--- src/rtl/decoder_strobe.sv ---
// Registered binary-to-one-hot strobe decoder with valid/ready handshake and timed idle gap.
// Optional macro DECODER_STROBE_ERR_EN: out-of-range requests are dropped and flagged on a sticky ERR.
module decoder_strobe #(
  parameter int N    = 2,
  parameter int OUTS = 4,
  parameter int HOLD = 4,
  parameter int GAP  = 1
) (
  input  logic            CLK,
  input  logic            RESET,
  input  logic [N-1:0]    I,
  input  logic            VALID,
  output logic            READY,
  output logic [OUTS-1:0] O,
  output logic            BUSY,
  output logic            ERR
);

  localparam int CMAX = (HOLD > GAP) ? HOLD : GAP;
  localparam int CW   = $clog2(CMAX + 1);
  localparam logic [CW-1:0] HOLD_LD  = CW'(HOLD - 1);
  localparam logic [CW-1:0] GAP_LD   = CW'((GAP > 0) ? GAP - 1 : 0);
  localparam logic [N:0]    OUTS_LIM = (N + 1)'(OUTS);

  typedef enum logic [1:0] {
    ST_IDLE,
    ST_STROBE,
    ST_GAP
  } state_e;

  state_e          state_q, state_d;
  logic [CW-1:0]   cnt_q, cnt_d;
  logic [OUTS-1:0] o_q, o_d;
  logic [OUTS-1:0] hot;
  logic            take;

  assign READY = (state_q == ST_IDLE) && !RESET;
  assign BUSY  = (state_q != ST_IDLE);
  assign O     = o_q;
  assign take  = VALID && READY;

  // An index at or above OUTS matches no line, so the decode is naturally all zero.
  always_comb begin
    hot = '0;
    for (int k = 0; k < OUTS; k++) begin
      if ({1'b0, I} == (N + 1)'(k)) begin
        hot[k] = 1'b1;
      end
    end
  end

`ifdef DECODER_STROBE_ERR_EN
  logic out_of_range;
  logic err_q, err_d;

  assign out_of_range = ({1'b0, I} >= OUTS_LIM);
  assign err_d        = err_q || (take && out_of_range);
  assign ERR          = err_q;

  always_ff @(posedge CLK) begin
    if (RESET) begin
      err_q <= 1'b0;
    end else begin
      err_q <= err_d;
    end
  end
`else
  assign ERR = 1'b0;
`endif

  always_comb begin
    state_d = state_q;
    cnt_d   = cnt_q;
    o_d     = o_q;
    case (state_q)
      ST_IDLE: begin
        if (take) begin
`ifdef DECODER_STROBE_ERR_EN
          if (!out_of_range) begin
            state_d = ST_STROBE;
            cnt_d   = HOLD_LD;
            o_d     = hot;
          end
`else
          state_d = ST_STROBE;
          cnt_d   = HOLD_LD;
          o_d     = hot;
`endif
        end
      end
      ST_STROBE: begin
        if (cnt_q == '0) begin
          o_d = '0;
          if (GAP > 0) begin
            state_d = ST_GAP;
            cnt_d   = GAP_LD;
          end else begin
            state_d = ST_IDLE;
          end
        end else begin
          cnt_d = cnt_q - 1'b1;
        end
      end
      ST_GAP: begin
        if (cnt_q == '0) begin
          state_d = ST_IDLE;
        end else begin
          cnt_d = cnt_q - 1'b1;
        end
      end
      default: begin
        state_d = ST_IDLE;
        cnt_d   = '0;
        o_d     = '0;
      end
    endcase
  end

  always_ff @(posedge CLK) begin
    if (RESET) begin
      state_q <= ST_IDLE;
      cnt_q   <= '0;
      o_q     <= '0;
    end else begin
      state_q <= state_d;
      cnt_q   <= cnt_d;
      o_q     <= o_d;
    end
  end

endmodule

--- config.mk ---
export PLATFORM = ihp-sg13g2
export DESIGN_NAME = decoder_strobe
export DESIGN_NICKNAME = d
export VERILOG_FILES = /design/src/rtl/decoder_strobe.sv
export SDC_FILE = /design/constraint.sdc
export NUM_CORES = 1
export LEC_CHECK = 0
export BUFFER_PORTS_ARGS = -buffer_cell sg13g2_buf_2
export CAP_MARGIN = 20
export CORE_AREA = 18 18 81 84
export CTS_CLUSTER_SIZE = 5
export DETAILED_ROUTE_END_ITERATION = 10
export DIE_AREA = 0 0 99 102
export SLEW_MARGIN = 40
export SYNTH_ARGS = -nofsm -noshare
export SYNTH_HDL_FRONTEND = slang
export SYNTH_SLANG_ARGS = --single-unit
--- constraint.sdc ---
create_clock -name CLK -period 0.8 [get_ports CLK]
set_input_delay 0.04 -clock CLK [delete_from_list [all_inputs] [get_ports CLK]]
set_output_delay 0.04 -clock CLK [all_outputs]
set_load 0.005 [all_outputs]
Yosys cells after proc, flatten, opt, wreduce, memory -nomap -nowiden:

Index checks and enable logic that the tools add are counted.

* register bits after elaboration: 9
* input bits: 5
* output and inout port bits: 7
* word-level logic and storage cells: 39

* $add $sub $neg: 1
* equality and inequality tests: 9
* muxes and demuxes: 15
* bitwise logic cells: 1
* reduce and logical (&&, ||, !) cells: 10

Operators with widths (count)
* 4-bit case mux with 3 select lines: 1
* 3-bit two-way mux: 3
* 3-bit case mux with 3 select lines: 1
* 4-bit two-way mux: 2
* 2-bit != test, second input constant: 4
* 2-bit == test, second input constant: 3
* 2-bit two-way mux: 3
* 2-bit case mux with 3 select lines: 1
* 3-bit AND reduction: 2
* 2-bit by 1-bit == test with 1-bit output, second input constant: 2
* 2-bit zero test: 2
* 1-bit two-way mux: 4
* 3-bit zero test: 1
* 3-bit by 1-bit subtractor with 3-bit output, second input constant: 1
* 1-bit logical AND: 2
* 2-bit AND reduction: 1
* 2-bit nonzero test: 1
* 1-bit zero test: 1
* 1-bit NOT: 1

Longest topological paths before layout:

Gate-level depths: netlist of the first run.

* depth after elaboration: 5
* gate-level depth with buffers: 5

Least setup slack after synthesis of the first run:

No wires, ideal clock.

* path type: register -> register
* start: register cnt_q[0]
* end: register o_q[0] (netlist: O[0])
* data arrival time: 666 ps
* path slack: 12 ps
* stages on the path, launching flop included: 5
* path buffers: 0
* period minus slack after synthesis: 788 ps
* path through: dfrbpq_1 -> nor2_2 -> nand2_1 -> a21oi_2 -> mux2_1

* cells in the longest elaborated chain, start to end: 3

Ends and longest elaborated chain
* start, declared: line 32 `logic [CW-1:0] cnt_q, cnt_d;`
* start signal, assigned: line 126 `cnt_q <= cnt_d;`
* 3-bit zero test: line 92 `if (cnt_q == '0) begin`
* 2-bit != test (no source line)
* 3-bit AND reduction (no source line)
* end signal, assigned: line 123 `o_q <= '0;`
* end signal, assigned: line 127 `o_q <= o_d;`
* end, declared: line 33 `logic [OUTS-1:0] o_q, o_d;`

Every way passes these cells.
A chain may end at the register's enable or synchronous reset.

Worst setup path after layout of the first run:

* start: register state_q[1]
* end: register o_q[3] (netlist: O[3])

* cells in the longest elaborated chain, start to end: 5
* elaborated cells on any way between the ends: 10
* classes of those cells: eq/ne: 4; mux: 1; bitwise: 1; reduce/logical: 4

Ends and longest elaborated chain
* start, declared: line 31 `state_e state_q, state_d;`
* start signal, assigned: line 125 `state_q <= state_d;`
* 2-bit zero test: line 37, 75
* 1-bit logical AND: line 37 `assign READY = (state_q == ST_IDLE) && !RESET;`
* 1-bit logical AND: line 40 `assign take = VALID && READY;`
* 2-bit != test (no source line)
* 3-bit AND reduction (no source line)

Several ways; a longest one is shown, not always the timed one.

==> results_dict.tcl, run 1 <==
set metrics [dict create \
    worst_setup_path_end_kind "flip-flop" \
    criticalPathCategory "flip-flop to flip-flop" \
    whs_path_depth 3 \
    final_util 0.314 \
    drtIter0Drc 18 \
    die_w_um 99 \
    maxCapViolCount 0 \
    routed_wl_um 1720 \
    skew_ns 0.00620 \
    max_slew_margin 0.936 \
    synth_warnings 1 \
    grt_util_all_layers 0.0261 \
    cts_tree "built" \
    ys_ff_latch 9 \
    first_global_vias 509 \
    wire_per_inst_um 18.3 \
    power_density_mw_per_mm2 899 \
    path_clk_slew_ns 0.06 \
    io_pins 12 \
    worstMarginPinSlew_ns 0.160 \
    ff2ff_path_depth 4 \
    syn_area_mm2 0.00104 \
    drv_slew 0 \
    cpPeakStageDelay_ns 0.22 \
    synthToLayoutAreaGrowth_pct 21.7 \
    startpoint_type "flip-flop" \
    finalSetupViolCount 3 \
    grt_pass1_wl_um 2890 \
    yosysTopAreaCell "dfrbpq_1" \
    ant_nets 0 \
    hp-class "input port to flip-flop" \
    cts_inserted_buffers 3 \
    clkLatencyLatePin_ns 0.16 \
    syn_inst 63 \
    worstPathRequired_ns 0.84 \
    ctsHoldBuffers 0 \
    setup_slack_ns -0.00356 \
    p_leak_uw 0.176 \
    fmax_ghz 1.24 \
    overflow 0 \
    synth_area_leaders "dfrbpq_1, a21oi_1, mux2_1, nor2b_1, buf_16" \
    rows 17 \
    cts_buffer_depth 2 \
    cts_max_level 1 \
    die_y_um 102 \
    critical_path.cell_chain "buf_4 > nor2b_2 > a21oi_2 > mux2_1" \
    tap_cells 0 \
    cts-root-buf "buf_2" \
    drv_fanout 0 \
    cts_sinks 9 \
    via_count 483 \
    drive_above_1_share 0.309 \
    grt_setup_unrepaired "true" \
    finalCritPeriodShare 1.00 \
    synth_cell_types 26 \
    yosysTopAreaCellShare 0.426 \
    die_area_mm2 0.0101 \
    place_ws_ns -0.0357 \
    drc 0 \
    min_period_ns 0.804 \
    hold_viol_final 0 \
    start_util 0.258 \
    violations "setup timing" \
    rrSetupSlack_ns -0.004 \
    cp_slowest_cell "dfrbpq_2" \
    place_congestion 0.436 \
    dr.pass1.iters 4 \
    antenna_found_initial 0 \
    yosysSeqAreaShare 0.426 \
    cp.arrival_ns 0.85 \
    hpwlAfterDp_um 1440 \
    fp.coreArea_mm2 0.00401 \
    peakVddDrop_v 0.00533 \
    status "finished, violations left" \
    grt_max_degree 9 \
    via_per_inst 5.14 \
    avgSynthCellArea_um2 16.4 \
    crit_fanout 7 \
    final_nets 100 \
    num_antenna_cells 0 \
    numPortBuffers 10 \
]
-- metrics by stage --
stage	total power [uW]	cell area, um^2	instances	hold WS [ns]	setup TNS [ns]
global placement	939	1200	90	0.278	-0.0342
CTS	1130	1250	94	0.124	-0.0376
floorplan	870	1090	71	0.154	0
detailed placement	944	1200	90	0.283	-0.134
finish	1130	1260	94	0.126	-0.00728
global route	1200	1260	94	0.124	-0.333
-- power by group --
part / switching (uW) / internal (uW)
Sequential: 23.5 / 664
Clock: 99.2 / 78.3
Combinational: 132 / 137
Total: 255 / 879
-- cell type report --
cell class | count | area (um^2)
clock buffers | 3 | 27.2
clock inverters | 1 | 5.44
fillers | 273 | 2750
inverters | 3 | 16.3
multi-input cells | 45 | 499
flip-flops and latches | 9 | 448
tie cells | 10 | 72.6
repair buffers | 23 | 192
-- logic make-up after synthesis --
| logic type | synth area share |
|---|---|
| AND/OR/NAND/NOR | 0.263 |
| AO/OA/AOI/OAI | 0.116 |
| flip-flops | 0.426 |
| buffers and inverters | 0.0981 |
| multiplexers | 0.0701 |
| other | 0.0140 |
| XOR/XNOR | 0.0140 |
-- routing by layer --
metal   GRT usage  wire length [um]
Metal3     0.0368               654
Metal5          0                 0
Metal4          0                23
Metal2     0.0710              1050
-- cell usage in the layout, fill, tap and decap left out, types with 2 or more instances in the layout --
master,n
buf_2,13
buf_1,12
tiehi,9
a21oi_1,7
nor2b_1,6
dfrbpq_1,5
inv_1,4
mux2_1,4
dfrbpq_2,4
nor2_2,3
nor2b_2,3
nor2_1,3
nand2_1,3
nor3_2,2
and2_1,2
a21oi_2,2
o21ai_1,2
-- final timing paths --
| path | from | endpoint |
|---|---|---|
| max | state_q[1] | O[3] |
| min | I[0] | O[0] |
| max reg2reg | state_q[1] | O[3] |
| min reg2reg | cnt_q[2] | cnt_q[2] |
-- critical path, delay by kind of cell, from the launching register on --
family / cells / cell delay, ns
simple gates: 1 / 0.04
buf+inv: 1 / 0.12
flops: 1 / 0.22
mux: 1 / 0.19
compound gates: 1 / 0.12
-- state kept, by name, indices dropped and copies added (netlist names) --
register / flops
state_q: 2
cnt_q: 3
O: 4
-- synthesized netlist by cell type --
cell type	instances
dfrbpq_1	9
nor2_1	4
and3_1	1
tiehi	1
nand2_1	4
buf_1	1
a21oi_2	1
tielo	1
mux2_1	4
buf_2	1
nand3b_1	1
nor3_1	2
nor2b_2	3
xnor2_1	1
o21ai_1	2
nand3_1	1
and2_1	2
buf_16	1
or3_1	1
inv_1	3
nor2_2	2
buf_8	1
a21oi_1	8
nor3_2	1
nor2b_1	6
a221oi_1	1
-- timing repair --
action,CTS,global route
pin swaps,3,2
setup buffers,1,0
setup endpoints to repair,5,10
resized for setup,7,2
No activity file was read; power rests on OpenSTA's default activity.
==> inputs of run 2 (changes only) <==
ABC_AREA = 1   (was not set)
==> results_dict.tcl, run 2 <==
set metrics [dict create \
    largest_reg_flops 4 \
    drtIter0Drc 32 \
    peakVddDrop_v 0.00347 \
    rows 17 \
    crit_fanout 4 \
    synth.most_common_cell "nand2_1" \
    num_antenna_cells 0 \
    cpPeakStageDelay_ns 0.20 \
    crit_family "simple AND/OR/NAND/NOR gates" \
    ys_ff_latch 9 \
    final_nets 116 \
    first_global_vias 527 \
    io_pins 12 \
    dr.pass1.iters 4 \
    cp_slowest_cell "dfrbpq_2" \
    grt_setup_unrepaired "true" \
    ctsHoldBuffers 0 \
    cts_inserted_buffers 3 \
    tap_cells 0 \
    place_ws_ns -0.0340 \
    max_slew_margin 0.921 \
    min_period_ns 0.884 \
    critical_path.cell_chain "nor2_2 > nand2_2 > nand2_2 > nand3_1 > buf_2 > nand2b_1 > nor2b_1" \
    synth_cell_types 18 \
    synth_area_leaders "dfrbpq_1, nand2_1, inv_1, nand3_1, nor2b_1" \
    fin_hold_ws_ns 0.0553 \
    cts-root-buf "buf_2" \
    synthToLayoutAreaGrowth_pct 35.4 \
    path_clk_slew_ns 0.06 \
    syn_inst 73 \
    mostFrequentLayoutCells "buf_2, buf_1, nand2_1" \
    rrSetupSlack_ns -0.08 \
    setup_slack_ns -0.0841 \
    fillerInstances 283 \
    fmax_ghz 1.13 \
    worstPathRequired_ns 0.83 \
    post_dp_cell_area_mm2 0.00119 \
    cts_tree "built" \
    placed_cells 103 \
    syn_area_um2 953 \
    hold_viol_final 0 \
    crit_buf_inv 1 \
    maxCapViolCount 0 \
    grt_pass1_wl_um 2960 \
    cts_max_level 1 \
    drv_slew 0 \
    die_area_mm2 0.0101 \
    cp_common_cell "nand2_2" \
    clkLatencyLatePin_ns 0.16 \
    finalCritPeriodShare 1.11 \
    grt_max_degree 8 \
    ant_nets 0 \
    fin_cells 110 \
    avgSynthCellArea_um2 13.0 \
    yosysTopAreaCell "dfrbpq_1" \
    routed-wl-metal4_um 14 \
    die_y_um 102 \
    numPortBuffers 10 \
    synth_warnings 1 \
    power_uw 1840 \
    via_per_inst 4.72 \
    hp-class "input port to flip-flop" \
    final_common_cell "buf_2" \
    cp.arrival_ns 0.92 \
    cts_buffer_depth 2 \
    place_congestion 0.455 \
    power_density_mw_per_mm2 1430 \
    hpwlAfterDp_um 1490 \
    drc 0 \
    overflow 0 \
    yosysTopAreaCellShare 0.463 \
    synth_commonest_cells "nand2_1, inv_1, dfrbpq_1, nor2_1" \
    skew_ns 0.0104 \
    yosysSeqAreaShare 0.463 \
    finalSetupViolCount 8 \
    synth-main-ff-cell "dfrbpq_1" \
    worst_setup_path_end_kind "flip-flop" \
    via_count 519 \
    worstMarginPinSlew_ns 0.199 \
    p_leak_uw 0.173 \
    cts_sinks 9 \
    wl_metal3_um 774 \
    grt_util_all_layers 0.0264 \
    drv_fanout 0 \
    wire_per_inst_um 16.5 \
    start_util 0.238 \
    status "finished, violations left" \
    startpoint_type "flip-flop" \
    wl_metal2_um 1030 \
    criticalPathCategory "flip-flop to flip-flop" \
    antenna_found_initial 0 \
    fp.coreArea_mm2 0.00401 \
    design_area_mm2 0.00129 \
    drive_above_1_share 0.300 \
    routed_wl_um 1820 \
    violations "setup timing" \
    die_w_um 99 \
]
[run 2: cell count changes after synthesis, sizes merged, moves of 3 or more]
| cell | previous run | this run |
|---|---|---|
| a21oi | 9 | 4 |
| buf | 4 | 1 |
| inv | 3 | 11 |
| mux2 | 4 | 0 |
| nand2 | 4 | 17 |
| nand2b | 0 | 3 |
| nand3 | 1 | 5 |
| nor2b | 9 | 5 |
[run 2: area by class of cell]
type                            instances  area (um^2)  share of cell area
Clock buffer                            3         27.2              0.0211
Clock inverter                          1         5.44             0.00422
Multi-Input combinational cell         50          452               0.350
Timing Repair Buffer                   26          218               0.169
Inverter                               11         65.3              0.0506
Tie cell                               10         72.6              0.0563
Sequential cell                         9          450               0.349
[run 2: cell families (layout without fill, tap and decap cells)]
| logic type | after synthesis | in the layout | share of synthesized area |
|---|---|---|---|
| other cells | 2 | 10 | 0.0152 |
| buf+inv | 12 | 41 | 0.0724 |
| flops | 9 | 9 | 0.463 |
| compound gates | 8 | 8 | 0.0762 |
| xor+xnor | 1 | 1 | 0.0152 |
| simple gates | 41 | 41 | 0.358 |
[run 2: path summary, 6_finish.rpt]
path                 start          to  depth (start not counted)
setup / recovery  cnt_q[0]        O[3]                          7
hold reg to reg   cnt_q[2]    cnt_q[2]                          2
hold / removal       VALID  state_q[0]                          3
setup reg to reg  cnt_q[0]        O[3]                          7
[run 2: power breakdown]
group | total [uW] | internal, uW | switching (uW)
clock | 178 | 78.3 | 99.1
combinational | 770 | 386 | 383
sequential | 893 | 836 | 56.9
[run 2: what timing repair did]
| item | in CTS | in global routing |
|---|---|---|
| setup buffers | 1 | 3 |
| gates resized for setup | 8 | 8 |
| setup endpoints to repair | 9 | 10 |
| pin swaps | 3 | 5 |
[run 2: through the flow]
stage	util	TNS (ns)
after CTS	0.311	-0.176
after global routing	0.322	-0.921
after detailed placement	0.296	-0.193
final	0.322	-0.339
after floorplan	-	0
after global placement	0.296	-0.00592
[run 2: layer usage]
metal / vias to the layer above / track usage / share of wire
Metal5: - / 0 / 0
Metal4: 0 / 0 / 0.0077
Metal3: 6 / 0.0360 / 0.43
Metal2: 216 / 0.0733 / 0.57
Metal1: 297 / - / -
[run 2: tightest hold or removal path, stage by stage]
cell and delay, ns:
buf_2 0.07, nand2_1 0.04, o21ai_1 0.04
==> inputs of run 3 (changes only) <==
BUFFER_PORTS_ARGS = -buffer_cell sg13g2_buf_1   (was -buffer_cell sg13g2_buf_2)
REMOVE_ABC_BUFFERS = 1   (was not set)
==> results_dict.tcl, run 3 (synthesis gave the netlist of run 2 again) <==
set metrics [dict create \
    status "finished, violations left" \
    violations "setup timing" \
    comb_power_share 0.444 \
    criticalPathCategory "flip-flop to flip-flop" \
    drv_slew 0 \
    peakVddDrop_v 0.00683 \
    place_ws_ns -0.0428 \
    fmax_ghz 1.19 \
    crit_fanout 4 \
    die_area_mm2 0.0101 \
    cts_buffer_depth 2 \
    grt_setup_unrepaired "true" \
    p_leak_uw 0.171 \
    antenna_found_initial 0 \
    first_global_vias 554 \
    synthToLayoutAreaGrowth_pct 40.8 \
    setup_slack_ns -0.0420 \
    tap_cells 0 \
    routed_wl_um 1910 \
    dr.pass1.iters 4 \
    num_antenna_cells 0 \
    hpwlAfterDp_um 1400 \
    via_per_inst 4.68 \
    switching_share 0.302 \
    drc 0 \
    wire_per_inst_um 16.2 \
    cts_sinks 9 \
    final_common_cell "buf_1" \
    cp.arrival_ns 0.88 \
    worst_setup_path_end_kind "flip-flop" \
    finalCritPeriodShare 1.05 \
    place_congestion 0.460 \
    power_density_mw_per_mm2 1420 \
    numPortBuffers 10 \
    cts_max_level 1 \
    die_y_um 102 \
    power_uw 1900 \
    worstMarginPinSlew_ns 0.195 \
    startpoint_type "flip-flop" \
    drtIter0Drc 62 \
    start_util 0.238 \
    maxCapViolCount 0 \
    overflow 0 \
    skew_ns 0.00554 \
    p_switching_uw 575 \
    grt_util_all_layers 0.0294 \
    power_frac_seq 0.464 \
    hp-class "input port to flip-flop" \
    fp.coreArea_mm2 0.00401 \
    mostFrequentLayoutCells "buf_1, nand2_1, tiehi, inv_1, nand2_2" \
    drive_above_1_share 0.229 \
    grt_max_degree 8 \
    hold_viol_final 0 \
    p_clk_frac 0.092 \
    cts-root-buf "buf_2" \
    cts_inserted_buffers 3 \
    final_nets 124 \
    rows 17 \
    largest_reg_flops 4 \
    max_slew_margin 0.922 \
    path_clk_slew_ns 0.06 \
    die_w_um 99 \
    min_period_ns 0.842 \
    cellInternalPower_uw 1330 \
    via_count 552 \
    drv_fanout 0 \
    worstPathRequired_ns 0.84 \
    finalSetupViolCount 8 \
    ant_nets 0 \
    clkLatencyLatePin_ns 0.16 \
    io_pins 12 \
    grt_pass1_wl_um 3190 \
    cts_tree "built" \
    fin_setup_tns_ns -0.231 \
]
==> run 3: power groups by stage <==
| stage | clock network [uW] | registers, uW | logic, uW |
|---|---|---|---|
| floorplan | 0 | 889 | 410 |
| global placement | 0 | 887 | 635 |
| detailed placement | 0 | 886 | 655 |
| CTS | 182 | 877 | 805 |
| global route | 210 | 898 | 962 |
| finish | 175 | 884 | 845 |
==> run 3: layout make-up <==
cell class                      instances  area (um^2)
Clock buffer                            3         27.2
Multi-Input combinational cell         50          461
Sequential cell                         9          450
Clock inverter                          1         5.44
Fill cell                             280         2670
Tie cell                               10         72.6
Inverter                               11         65.3
Timing Repair Buffer                   34          259
==> run 3: metal layers <==
metal	global-route usage	part of all wire	vias to the layer above	routed length (um)
Metal1	-	-	313	-
Metal2	0.0799	0.58	229	1110
Metal3	0.0416	0.40	10	756
Metal4	0	0.022	0	42
Metal5	0	0	-	0
==> run 3: stage by stage <==
stage	cell area [um^2]	utilization	std cells	hold slack, ns
2_1_floorplan	1000	-	80	0.0927
3_3_place_gp	1170	0.292	103	0.234
3_5_place_dp	1170	0.292	103	0.235
4_1_cts	1300	0.324	115	0.0593
5_1_grt	1340	0.334	118	0.0715
6_report	1340	0.334	118	0.0731
==> run 3: final timing paths <==
check                                 from         end  slack, ns  depth (start not counted)
worst max-delay path            state_q[1]  state_q[0]      -0.04                          7
worst max register to register  state_q[1]  state_q[0]      -0.04                          7
worst min register to register    cnt_q[2]    cnt_q[2]       0.32                          2
worst min-delay path                 VALID  state_q[0]       0.07                          3
==> run 3: critical path, stage by stage (launching register included) <==
cell and delay (ns):
dfrbpq_2 0.20, buf_1 0.08, nor2_2 0.08, nand2_2 0.08, buf_1 0.08, buf_1 0.06
buf_1 0.06, o21ai_1 0.07
==> run 3: repair_timing <==
action                                  CTS  global route
gates resized for setup                   9            14
hold buffers                              0             0
pin swaps                                 3             4
endpoints found under the setup margin    9            10
setup buffers                             8             7
